`config.mk`:
```
export PLATFORM = asap7
export DESIGN_NAME = regset_bus_sequencer
export DESIGN_NICKNAME = d
export VERILOG_FILES = /design/src/rtl/regset_bus_sequencer.sv
export SDC_FILE = /design/constraint.sdc
export NUM_CORES = 1
export LEC_CHECK = 0
export BUFFER_PORTS_ARGS = -buffer_cell BUFx2_ASAP7_75t_R
export CAP_MARGIN = 10
export CORE_ASPECT_RATIO = 1.4
export CORE_MARGIN = 1
export CORE_UTILIZATION = 45
export CORNER = BC
export DETAILED_ROUTE_END_ITERATION = 8
export MAX_ROUTING_LAYER = M5
export PLACE_DENSITY = 0.7
export SYNTH_ARGS = -nofsm -noshare
export SYNTH_HDL_FRONTEND = slang
export SYNTH_SLANG_ARGS = --single-unit
```
`constraint.sdc`:
```
# times in ps, capacitances in fF
create_clock -name i_clk -period 208 [get_ports i_clk]
set_clock_uncertainty 20 [all_clocks]
set_input_delay 41.6 -clock i_clk [delete_from_list [all_inputs] [get_ports i_clk]]
set_output_delay 41.6 -clock i_clk [all_outputs]
set_load 2 [all_outputs]
```
`src/rtl/regset_bus_sequencer.sv`:
```
// regset_bus_sequencer
//   Sequences src->dst moves on the shared 8-bit bus between the two-register set and the
//   immediate driver. Two requesters are arbitrated round-robin through a valid/ready
//   handshake. Each move runs IDLE -> DRIVE -> WRITE -> TURN (TURN_CYCLES, skipped if 0).
//   All strobes are registered, so only one bus driver is ever enabled in any cycle.
//
// Ports
//   i_clk, i_nReset               clock, synchronous active-low reset
//   i_reqNValid/Src/Dst           requester N move: src 0=reg0 1=reg1 2=imm 3=none,
//                                 dst mask bit0=reg0 bit1=reg1
//   o_reqNReady                   requester N accepted this cycle (combinational)
//   i_aluSelWe, i_aluSel          load the ALU operand select
//   o_ctrlReg{0,1}NWE             register write enables, active low
//   o_ctrlReg{0,1}BusNOE          register bus drives, active low
//   o_ctrlImmBusNOE               immediate bus drive, active low
//   o_ctrlAluSel                  registered ALU operand select
//   o_busy                        sequencer not idle
//   o_grant                       requester owning the current or last move

module regset_bus_sequencer #(
   parameter int unsigned TURN_CYCLES = 1  // legal 0..3
) (
   input  logic       i_clk,
   input  logic       i_nReset,
   input  logic       i_req0Valid,
   input  logic [1:0] i_req0Src,
   input  logic [1:0] i_req0Dst,
   output logic       o_req0Ready,
   input  logic       i_req1Valid,
   input  logic [1:0] i_req1Src,
   input  logic [1:0] i_req1Dst,
   output logic       o_req1Ready,
   input  logic       i_aluSelWe,
   input  logic       i_aluSel,
   output logic       o_ctrlReg0NWE,
   output logic       o_ctrlReg1NWE,
   output logic       o_ctrlReg0BusNOE,
   output logic       o_ctrlReg1BusNOE,
   output logic       o_ctrlImmBusNOE,
   output logic       o_ctrlAluSel,
   output logic       o_busy,
   output logic       o_grant
);

   typedef enum logic [1:0] {StIdle, StDrive, StWrite, StTurn} state_e;

   localparam logic [1:0] SrcNone  = 2'd3;
   // Counter load for the TURN phase; unused when TURN_CYCLES is 0.
   localparam logic [1:0] TurnLast = (TURN_CYCLES == 0) ? 2'd0 : 2'(TURN_CYCLES - 1);

   state_e     state_q;
   logic [1:0] src_q;
   logic [1:0] dst_q;
   logic [1:0] turn_cnt_q;
   logic       rr_q;         // requester that wins the next tie
   logic       grant_q;
   logic       alu_sel_q;
   logic       reg0_nwe_q;
   logic       reg1_nwe_q;
   logic       reg0_noe_q;
   logic       reg1_noe_q;
   logic       imm_noe_q;

   logic       gnt_sel;
   logic       accept;
   logic [1:0] acc_src;
   logic [1:0] acc_dst;
   logic       write_en;

   // Arbitration: a lone requester wins; a tie goes to the round-robin pointer.
   always_comb begin
      gnt_sel = 1'b0;
      if (i_req0Valid && i_req1Valid) begin
         gnt_sel = rr_q;
      end else if (i_req1Valid) begin
         gnt_sel = 1'b1;
      end
   end

   assign o_req0Ready = (state_q == StIdle) & i_req0Valid & ~gnt_sel;
   assign o_req1Ready = (state_q == StIdle) & i_req1Valid &  gnt_sel;
   assign accept      = o_req0Ready | o_req1Ready;
   assign acc_src     = gnt_sel ? i_req1Src : i_req0Src;
   assign acc_dst     = gnt_sel ? i_req1Dst : i_req0Dst;
   // A move with no source still takes full timing but must never write.
   assign write_en    = (src_q != SrcNone);

   always_ff @(posedge i_clk) begin
      if (!i_nReset) begin
         state_q    <= StIdle;
         src_q      <= SrcNone;
         dst_q      <= 2'b00;
         turn_cnt_q <= 2'd0;
         rr_q       <= 1'b0;
         grant_q    <= 1'b0;
         alu_sel_q  <= 1'b0;
         reg0_nwe_q <= 1'b1;
         reg1_nwe_q <= 1'b1;
         reg0_noe_q <= 1'b1;
         reg1_noe_q <= 1'b1;
         imm_noe_q  <= 1'b1;
      end else begin
         if (i_aluSelWe) begin
            alu_sel_q <= i_aluSel;
         end
         unique case (state_q)
            StIdle: begin
               if (accept) begin
                  src_q      <= acc_src;
                  dst_q      <= acc_dst;
                  grant_q    <= gnt_sel;
                  rr_q       <= ~gnt_sel;
                  reg0_noe_q <= (acc_src != 2'd0);
                  reg1_noe_q <= (acc_src != 2'd1);
                  imm_noe_q  <= (acc_src != 2'd2);
                  state_q    <= StDrive;
               end
            end
            StDrive: begin
               // Source keeps driving; destinations strobe during WRITE.
               reg0_nwe_q <= ~(write_en & dst_q[0]);
               reg1_nwe_q <= ~(write_en & dst_q[1]);
               state_q    <= StWrite;
            end
            StWrite: begin
               reg0_nwe_q <= 1'b1;
               reg1_nwe_q <= 1'b1;
               reg0_noe_q <= 1'b1;
               reg1_noe_q <= 1'b1;
               imm_noe_q  <= 1'b1;
               turn_cnt_q <= TurnLast;
               state_q    <= (TURN_CYCLES == 0) ? StIdle : StTurn;
            end
            StTurn: begin
               if (turn_cnt_q == 2'd0) begin
                  state_q <= StIdle;
               end else begin
                  turn_cnt_q <= turn_cnt_q - 2'd1;
               end
            end
            default: begin
               state_q <= StIdle;
            end
         endcase
      end
   end

   assign o_ctrlReg0NWE    = reg0_nwe_q;
   assign o_ctrlReg1NWE    = reg1_nwe_q;
   assign o_ctrlReg0BusNOE = reg0_noe_q;
   assign o_ctrlReg1BusNOE = reg1_noe_q;
   assign o_ctrlImmBusNOE  = imm_noe_q;
   assign o_ctrlAluSel     = alu_sel_q;
   assign o_busy           = (state_q != StIdle);
   assign o_grant          = grant_q;

endmodule

```
# == After elaboration in Yosys (flattened, before gate mapping) ==
# Index checks and enable logic that the tools add are counted.
# Widths: inputs -> output; s select.
# word_totals
word_cells,61
reg_bits,16
out_inout_bits,10
# classes
n_reduce_logical,12
n_mux,17
n_bitwise,10
add_sub_neg,1
eq_ne,9
# ops
cell,count
$mux 2,5
$ne 2x2->1 const B,5
$pmux 1 s2,5
$reduce_bool 2->1,5
$pmux 2 s4,1
$reduce_and 2->1,4
$and 1x1->1,6
$mux 1,5
$eq 2x2->1 const B,2
$logic_not 2->1,2
$pmux 2 s2,1
$not 1->1,3
$eq 2x1->1 const B,1
$ne 2x1->1 const B,1
$sub 2x1->2 const B,1
$logic_and 1x1->1,1
$or 1x1->1,1

# == Longest topological paths before layout ==
# Gate-level depths: netlist (run 1).
# logic_depth
word_depth,7
depth_mapped,6

# == Worst setup path after synthesis (run 1) ==
# OpenSTA, ideal clock, no wires.
# synth_timing
path_type,reg-to-reg
from,reg state_q[0]
to,reg dst_q[0]
required_ps,173.1
arrival_ps,135.1
period_less_slack_ps,170.1
stages_incl_launch_ff,6
n_path_buf,1
setup_slack_ps,37.9
setup_ps,14.9
path_cell_list,DFFHQNx1 AND2x4 AND3x2 BUFx6f AO222x2 AND2x4
# synth_via
elab_chain_len,5
# synth_lines
item,line_no,text
"start, declared",51,state_e state_q;
"start signal, assigned",90,state_q <= StIdle;
"start signal, assigned",116,state_q <= StDrive;
"start signal, assigned",123,state_q <= StWrite;
$logic_not 2->1,81,assign o_req1Ready = (state_q == StIdle) & i_req1Valid & gnt_sel;
$and 1x1->1 (2 in series),81,
via o_req1Ready,32,"output logic o_req1Ready,"
$or 1x1->1,82,assign accept = o_req0Ready | o_req1Ready;
$reduce_and 2->1 (no source line),-,
"end signal, assigned",110,dst_q <= acc_dst;
"end, declared",53,logic [1:0] dst_q;
# The timed path passes the listed nets, and every way through them passes these cells.
# A chain may end at the register's enable or synchronous reset.

# == Worst setup path after layout (run 1) ==
# layout_timing
from,reg state_q[0]
to,out o_req0Ready
# layout_via
elab_chain_len,3
# layout_lines
item,line_no,text
$logic_not 2->1,80,assign o_req0Ready = (state_q == StIdle) & i_req0Valid & ~gnt_sel;
$and 1x1->1 (2 in series),80,
"end, declared",28,"output logic o_req0Ready,"
# No other way between the ends.

==> impl_metrics.env, run 1 <==
export IMPL_arrival_ps=143
export IMPL_ys_warn_count=1
export IMPL_crit_buf_inv=1
export IMPL_period_minus_slack_ps=204
export IMPL_cp_top_family="flip-flops"
export IMPL_slew_violations=0
export IMPL_p_per_area_nw_per_um2=19600
export IMPL_die_height_um=8.15
export IMPL_fin_nets=142
export IMPL_p_leak_nw=9.39
export IMPL_netlist_area_um2=12.1
export IMPL_grt_max_degree=12
export IMPL_path_class="flip-flop to primary output"
export IMPL_synth_seq_cells=16
export IMPL_place_ws_ps=21.8
export IMPL_rrSetupSlack_ps=31
export IMPL_crit_cells=3
export IMPL_drive_gt1_share_pct=47.6
export IMPL_r2r_end="dst_q[0]$_SDFFE_PN0P_"
export IMPL_slowest_stage="DFFHQNx1"
export IMPL_wl_um=222
export IMPL_max_stage_delay_ps=48
export IMPL_cts_root_buf="BUFx2"
export IMPL_h_tree_depth=1
export IMPL_drt_pass1_iterations=2
export IMPL_setup_violations=0
export IMPL_fillers=167
export IMPL_die_x_um=6.39
export IMPL_slew_headroom_pct=81.7
export IMPL_worst_slack_ps=3.62
export IMPL_vias_per_cell=5.36
export IMPL_crit_path_start_kind="flip-flop"
export IMPL_final_hold_viol_count=0
export IMPL_grt_use_total_pct=7.33
export IMPL_antenna_left=0
export IMPL_period_share_pct=98.3
export IMPL_num_rows=22
export IMPL_vias=912
export IMPL_cts_buffers_inserted=3
export IMPL_drc=0
export IMPL_start_util_pct=47.3
export IMPL_cts_tree="done"
export IMPL_status="finished, final reports clean"
export IMPL_place_port_buffers=23
export IMPL_drt_iter0_drc=2
export IMPL_io_pins=24
export IMPL_avgSynthCellArea_um2=0.123
export IMPL_dp_hpwl_um=183
export IMPL_fmax_mhz=4890
export IMPL_ys_flop_type="DFFHQNx1"
export IMPL_ys_types=25
export IMPL_cp_max_fo=3
export IMPL_clkSinkCount=16
export IMPL_routabilityCongestion=0.550
export IMPL_synthCells=99
export IMPL_cp_data_required_time_ps=146
export IMPL_clockBufferDepth=2
export IMPL_dieArea_um2=52.1
export IMPL_clk_pin_slew_worst_paths_ps=20
export IMPL_rsz0062_at_grt="false"
export IMPL_holdWs_ps=5.61
export IMPL_antenna_cells=0
export IMPL_place_area_um2=14.8
export IMPL_r2r_start="state_q[1]$_SDFFE_PN0P_"
export IMPL_seq_area_frac_synth_pct=38.4
export IMPL_tns_ps=0
export IMPL_r2r_worst_path_cells=5
export IMPL_hp_class="input port to flip-flop"
export IMPL_clkLatencyLatePin_ps=32
export IMPL_grt_pass1_wl_um=375
export IMPL_drv_cap=0
export IMPL_post_route_util_pct=60.0
export IMPL_grt_ovfl_total=0
export IMPL_postLayoutCellArea_um2=15.4
export IMPL_async_reset_ff_share_pct=0
export IMPL_wire_per_inst_um=1.31
export IMPL_vdd_drop_max_mv=6.88
export IMPL_syn_to_final_growth_pct=26.8
export IMPL_grt_pass1_vias=959
export IMPL_endpoint_kind="primary output"
export IMPL_worstMarginPinSlew_ps=58.6
export IMPL_cp_cell_sequence="AND3x2 > OA21x2 > BUFx2"
export IMPL_cp_startpoint="state_q[0]$_SDFFE_PN0P_"
export IMPL_synth_nets=113
export IMPL_crit_path_end="o_req0Ready"
export IMPL_core_area_um2=25.7
[cell usage after synthesis (all sizes together), types with 2 or more instances]
cell	number	area share, %
NOR2	2	1.4
AND2	9	7.9
OA211	6	5.8
NAND2	7	5.0
DFFHQN	16	38
AO21	8	5.8
INV	21	7.6
OR2	4	2.9
AO222	2	2.9
BUF	4	3.7
AO221	2	2.4
AND3	4	3.0
AO22	2	2.2
OA21	4	3.4
OR4	2	1.7
[worst min-delay path by stage]
stage                     startpoint  cells past startpoint                         end  slack [ps]
2_1_floorplan  src_q[0]$_SDFFE_PN1P_                      2       src_q[0]$_SDFFE_PN1P_          25
3_3_place_gp   src_q[0]$_SDFFE_PN1P_                      2       src_q[0]$_SDFFE_PN1P_          26
3_5_place_dp   src_q[0]$_SDFFE_PN1P_                      2       src_q[0]$_SDFFE_PN1P_          26
4_1_cts                     i_nReset                      2  o_ctrlReg0NWE$_SDFFE_PN1P_           6
5_1_grt                     i_nReset                      2  o_ctrlReg0NWE$_SDFFE_PN1P_           6
6_report                    i_nReset                      2  o_ctrlReg0NWE$_SDFFE_PN1P_           6
[cells in the final DEF, fill, tap and decap left out, types with 2 or more instances in the layout]
master and n:
BUFx3 6, AO21x1 8, OA21x2 4, NAND2x1 6
AND2x4 3, OR4x1 2, AO221x1 2, INVx1 21
AND2x2 6, AND3x1 2, AO22x1 2, OR2x2 4
AND3x2 2, OA211x2 6, DFFHQNx1 16, AO222x2 2
BUFx2 25, NOR2x1 2
[worst register-to-register path: stages, from the launching register on]
cell and delay [ps]:
DFFHQNx1 48, AND2x4 19, BUFx3 14, OAI21x1 24
AO222x2 39, AND2x4 14
[metal layers]
metal	global-route usage (%)	wire length, um	up-vias
M1	-	-	383
M2	9.94	79	483
M3	12.8	122	29
M7	-	0	-
M6	-	0	0
M4	0.478	3	17
M5	3.95	16	0
[per-stage QoR]
step           total power [mW]  instances
2_1_floorplan             0.225         99
3_3_place_gp              0.244        164
3_5_place_dp              0.245        164
4_1_cts                   0.299        168
5_1_grt                   0.311        170
6_report                  0.302        170
[power breakdown]
| group | total [mW] | internal (mW) | switching [mW] | leakage [nW] |
|---|---|---|---|---|
| Clock | 0.0554 | 0.0197 | 0.0356 | 0.130 |
| Combinational | 0.108 | 0.0589 | 0.0487 | 6.89 |
| Sequential | 0.140 | 0.133 | 0.00688 | 2.37 |
[registers in the layout (all words and copies together), names as in the netlist, 2 cells and up]
| signal | flops |
|---|---|
| dst_q | 2 |
| src_q | 2 |
| state_q | 2 |
| turn_cnt_q | 2 |
[logic make-up after synthesis]
family	synth area share [%]
compound gates	25.5
flops	38.4
buf+inv	11.3
simple gates	23.5
xor+xnor	1.32
[cell type report]
class                      instances  area (um^2)  share of cell area, %
tap                               44         1.28                   8.33
multi-input combinational         58         6.18                   40.2
clock buffer                       3        0.219                   1.42
inverter                          21        0.919                   5.97
sequential                        16         4.67                   30.3
timing repair buffer              28         2.13                   13.8
[timing repair]
item | 4_1_cts | 5_1_grt
pin swaps | 0 | 2
setup buffers | 1 | 2
hold buffers | 0 | 0
resized for setup | 1 | 2
setup endpoints to repair | 1 | 2
Power figures use the tool's default switching activity.
==> inputs of run 2 (changes only) <==
--- a/config.mk
+++ b/config.mk
@@ -13,7 +13,7 @@
 export CORNER = BC
 export DETAILED_ROUTE_END_ITERATION = 8
 export MAX_ROUTING_LAYER = M5
-export PLACE_DENSITY = 0.7
+export PLACE_DENSITY = 0.66
 export SYNTH_ARGS = -nofsm -noshare
 export SYNTH_HDL_FRONTEND = slang
 export SYNTH_SLANG_ARGS = --single-unit
==> impl_metrics.env, run 2 (synthesized netlist as in run 1, its figures left out) <==
export IMPL_status="finished, final reports clean"
export IMPL_slew_headroom_pct=82.2
export IMPL_cp_max_fo=6
export IMPL_grt_max_degree=12
export IMPL_cts_buffers_inserted=3
export IMPL_crit_buf_inv=1
export IMPL_clkSinkCount=16
export IMPL_grt_pass1_vias=906
export IMPL_die_height_um=8.15
export IMPL_drive_gt1_share_pct=46.8
export IMPL_dp_hpwl_um=172
export IMPL_cts_root_buf="BUFx2"
export IMPL_setup_violations=0
export IMPL_die_x_um=6.39
export IMPL_grt_ovfl_total=0
export IMPL_p_per_area_nw_per_um2=19500
export IMPL_wire_per_inst_um=1.23
export IMPL_rrSetupSlack_ps=38
export IMPL_worstMarginPinSlew_ps=57.0
export IMPL_period_minus_slack_ps=204
export IMPL_period_share_pct=98.0
export IMPL_drv_cap=0
export IMPL_m2_length_um=81
export IMPL_endpoint_kind="primary output"
export IMPL_h_tree_depth=1
export IMPL_hold_buffers=0
export IMPL_vdd_drop_max_mv=5.83
export IMPL_wl_m3_um=104
export IMPL_wl_um=207
export IMPL_drc=0
export IMPL_antenna_cells=0
export IMPL_routabilityCongestion=0.568
export IMPL_drt_pass1_iterations=4
export IMPL_path_class="flip-flop to primary output"
export IMPL_dr_wl_m4_um=7
export IMPL_final_cell_mix="BUFx2, INVx1, DFFHQNx1"
export IMPL_grt_use_total_pct=6.66
export IMPL_syn_to_final_growth_pct=25.2
export IMPL_arrival_ps=142
export IMPL_antenna_left=0
export IMPL_worst_slack_ps=4.26
export IMPL_final_hold_viol_count=0
export IMPL_hp_class="input port to flip-flop"
export IMPL_start_util_pct=47.3
export IMPL_slowest_stage="DFFHQNx1"
export IMPL_drt_iter0_drc=8
export IMPL_core_area_um2=25.7
export IMPL_fmax_mhz=4910
export IMPL_cp_top_family="flip-flops"
export IMPL_fin_nets=140
export IMPL_slew_violations=0
export IMPL_cts_tree="done"
export IMPL_num_rows=22
export IMPL_rsz0062_at_grt="false"
export IMPL_cp_data_required_time_ps=146
export IMPL_clk_pin_slew_worst_paths_ps=19
export IMPL_p_leak_nw=9.20
export IMPL_crit_path_start_kind="flip-flop"
export IMPL_cp_cell_sequence="NAND2x2 > AND3x2 > BUFx2"
export IMPL_grt_pass1_wl_um=349
export IMPL_place_ws_ps=22.7
export IMPL_vias_per_cell=5.29
export IMPL_vias=889
export IMPL_clkLatencyLatePin_ps=31
export IMPL_place_port_buffers=23
export IMPL_final_common_cell="BUFx2"
export IMPL_tns_ps=0
export IMPL_max_stage_delay_ps=46
export IMPL_dieArea_um2=52.1
export IMPL_io_pins=24
export IMPL_clockBufferDepth=2
[run 2: changes by cell type in the layout (fill, tap and decap cells not counted), sizes merged]
cell / change
BUF: -2
[run 2: area by class of cell]
class	count	area [um^2]
clock buffers	3	0.219
fillers	156	10.5
inverters	21	0.919
multi-input cells	58	6.18
flip-flops and latches	16	4.67
well taps	44	1.28
repair buffers	26	1.94
[run 2: worst register-to-register path, delay by kind of cell (launching register included)]
family	cells	stage delay (ps)
simple gates	3	59
compound gates	1	26
flops	1	46
buf+inv	1	19
[run 2: worst paths after layout]
path | startpoint | end | cells past startpoint
max | rr_q$_SDFFE_PN0P_ | o_req1Ready | 3
min | i_nReset | o_ctrlReg1NWE$_SDFFE_PN1P_ | 2
max reg2reg | rr_q$_SDFFE_PN0P_ | o_ctrlReg0BusNOE$_SDFFE_PN1P_ | 5
min reg2reg | src_q[0]$_SDFFE_PN1P_ | src_q[0]$_SDFFE_PN1P_ | 2
[run 2: metal layers]
| layer | global-route usage, % | part of all wire, % | up-vias |
|---|---|---|---|
| M7 | - | 0 | - |
| M6 | - | 0 | 0 |
| M5 | 3.71 | 6.8 | 0 |
| M4 | 0.637 | 3.4 | 21 |
| M3 | 10.7 | 50 | 37 |
| M2 | 9.88 | 39 | 452 |
| M1 | - | - | 379 |
[run 2: power by group]
part	switching (mW)	total (mW)	internal, mW
Clock	0.0349	0.0546	0.0197
Combinational	0.0476	0.103	0.0554
Sequential	0.00652	0.139	0.133
Total	0.0890	0.297	0.208
[run 2: per-stage QoR]
step | total power [mW] | instances | cell area, um^2 | hold WS [ps] | utilization (%)
3_3_place_gp | 0.244 | 164 | 14.8 | 26.2 | 57.8
3_5_place_dp | 0.244 | 164 | 14.8 | 26.3 | 57.8
6_report | 0.297 | 168 | 15.2 | 5.66 | 59.3
2_1_floorplan | 0.225 | 99 | 12.1 | 25.0 | -
4_1_cts | 0.298 | 168 | 15.2 | 5.68 | 59.2
5_1_grt | 0.305 | 168 | 15.2 | 6.54 | 59.3
[run 2: repair_timing]
item / 4_1_cts / 5_1_grt
pin swaps: 0 / 1
endpoints found under the setup margin: 1 / 1
resized for setup: 1 / 1
setup buffers: 1 / 0
==> inputs of run 3 (changes only) <==
--- a/config.mk
+++ b/config.mk
@@ -7,13 +7,12 @@
 export LEC_CHECK = 0
 export BUFFER_PORTS_ARGS = -buffer_cell BUFx2_ASAP7_75t_R
 export CAP_MARGIN = 10
-export CORE_ASPECT_RATIO = 1.4
 export CORE_MARGIN = 1
 export CORE_UTILIZATION = 45
 export CORNER = BC
 export DETAILED_ROUTE_END_ITERATION = 8
 export MAX_ROUTING_LAYER = M5
-export PLACE_DENSITY = 0.66
+export PLACE_DENSITY_LB_ADDON = 0.25
 export SYNTH_ARGS = -nofsm -noshare
 export SYNTH_HDL_FRONTEND = slang
 export SYNTH_SLANG_ARGS = --single-unit
==> impl_metrics.env, run 3 (synthesized netlist as in run 1, its figures left out) <==
export IMPL_p_clk_share_pct=22.3
export IMPL_slowest_stage="DFFHQNx2"
export IMPL_endpoint_kind="primary output"
export IMPL_p_leak_nw=9.36
export IMPL_r2r_start="state_q[0]$_SDFFE_PN0P_"
export IMPL_die_height_um=7.20
export IMPL_tns_ps=0
export IMPL_die_x_um=7.20
export IMPL_cp_cell_sequence="AND3x2 > OA21x2 > BUFx2"
export IMPL_cts_buffers_inserted=3
export IMPL_slew_violations=0
export IMPL_drc=0
export IMPL_final_cell_mix="BUFx2, INVx1, DFFHQNx1"
export IMPL_switching_share_pct=29.6
export IMPL_period_minus_slack_ps=203
export IMPL_final_common_cell="BUFx2"
export IMPL_place_ws_ps=21.8
export IMPL_cts_root_buf="BUFx2"
export IMPL_wl_um=210
export IMPL_grt_pass1_wl_um=367
export IMPL_dr_wl_m4_um=8
export IMPL_holdPathStages=2
export IMPL_grt_ovfl_total=0
export IMPL_p_int_mw=0.220
export IMPL_slew_headroom_pct=82.2
export IMPL_wire_per_inst_um=1.30
export IMPL_dp_hpwl_um=170
export IMPL_vdd_drop_max_mv=7.69
export IMPL_cp_startpoint="state_q[0]$_SDFFE_PN0P_"
export IMPL_drt_pass1_iterations=4
export IMPL_wl_m3_um=102
export IMPL_postLayoutCellArea_um2=15.2
export IMPL_place_area_um2=14.5
export IMPL_clkLatencyLatePin_ps=33
export IMPL_max_stage_delay_ps=48
export IMPL_antenna_cells=0
export IMPL_fin_cells=161
export IMPL_dp_cells=155
export IMPL_m2_length_um=86
export IMPL_hp_class="input port to flip-flop"
export IMPL_fmax_mhz=4920
export IMPL_rsz0062_at_grt="false"
export IMPL_clk_pin_slew_worst_paths_ps=21
export IMPL_grt_max_degree=12
export IMPL_drive_gt1_share_pct=48.0
export IMPL_crit_path_start_kind="flip-flop"
export IMPL_routabilityCongestion=0.523
export IMPL_fin_nets=140
export IMPL_grt_use_total_pct=7.20
export IMPL_p_sw_mw=0.0926
export IMPL_worstHoldStart="i_nReset"
export IMPL_vias=871
export IMPL_period_share_pct=97.8
export IMPL_r2r_worst_path_cells=4
export IMPL_drv_cap=0
export IMPL_grt_pass1_vias=911
export IMPL_vias_per_cell=5.41
export IMPL_worstMarginPinSlew_ps=56.9
export IMPL_core_area_um2=24.9
export IMPL_hold_buffers=0
export IMPL_h_tree_depth=1
export IMPL_place_port_buffers=23
export IMPL_pwr_share_seq_pct=44.8
export IMPL_arrival_ps=142
export IMPL_dieArea_um2=51.8
export IMPL_holdWs_ps=5.34
export IMPL_final_hold_viol_count=0
export IMPL_status="finished, final reports clean"
export IMPL_setup_violations=0
export IMPL_cts_tree="done"
export IMPL_drt_iter0_drc=43
export IMPL_clkSinkCount=16
export IMPL_start_util_pct=48.7
export IMPL_clockBufferDepth=2
export IMPL_antenna_left=0
export IMPL_path_class="flip-flop to primary output"
export IMPL_cp_data_required_time_ps=146
export IMPL_io_pins=24
export IMPL_p_per_area_nw_per_um2=20600
export IMPL_worst_slack_ps=4.62
export IMPL_cp_max_fo=3
export IMPL_comb_power_share_pct=32.9
export IMPL_syn_to_final_growth_pct=25.2
export IMPL_num_rows=18
==> run 3: worst paths after layout <==
check                                                   to  slack (ps)
worst max-delay path                           o_req0Ready           5
worst min-delay path            o_ctrlReg0NWE$_SDFFE_PN1P_           5
worst max register to register       dst_q[1]$_SDFFE_PN0P_          44
worst min register to register       src_q[0]$_SDFFE_PN1P_          27
==> run 3: worst max-delay path, delay by kind of cell, from the launching register on <==
kind            cells  cell delay, ps
flops               1              48
buf+inv             1              16
compound gates      1              19
simple gates        1              26
==> run 3: routing by layer <==
layer	vias up	GRT usage, %	share of wire [%]
M3	34	10.5	49
M4	16	1.80	3.8
M5	0	3.10	5.7
M7	-	-	0
M6	0	-	0
M2	441	11.8	41
M1	380	-	-
==> run 3: area by class of cell <==
class | count | area, um^2
sequential | 16 | 4.68
clock buffer | 4 | 0.335
timing repair buffer | 26 | 1.94
inverter | 21 | 0.919
fill | 147 | 9.72
multi-input combinational | 58 | 6.28
tap | 36 | 1.05
==> run 3: timing repair <==
action | in CTS | in global routing
setup buffers | 2 | 0
endpoints found under the hold margin | 0 | 0
pin swaps | 1 | 1
gates resized for setup | 2 | 2
endpoints found under the setup margin | 2 | 2
==> run 3: power groups by stage <==
stage               clock [mW]  sequential (mW)  combinational [mW]
detailed placement           0            0.145              0.0980
floorplan                    0            0.144              0.0811
global route            0.0729            0.141               0.108
CTS                     0.0702            0.140               0.102
global placement             0            0.145              0.0973
finish                  0.0696            0.140               0.103
==> run 3: stage by stage <==
step | util [%] | total power, mW
after global routing | 61.0 | 0.321
after floorplan | - | 0.225
after global placement | 58.2 | 0.242
after CTS | 60.5 | 0.313
final | 61.0 | 0.313
after detailed placement | 58.2 | 0.243
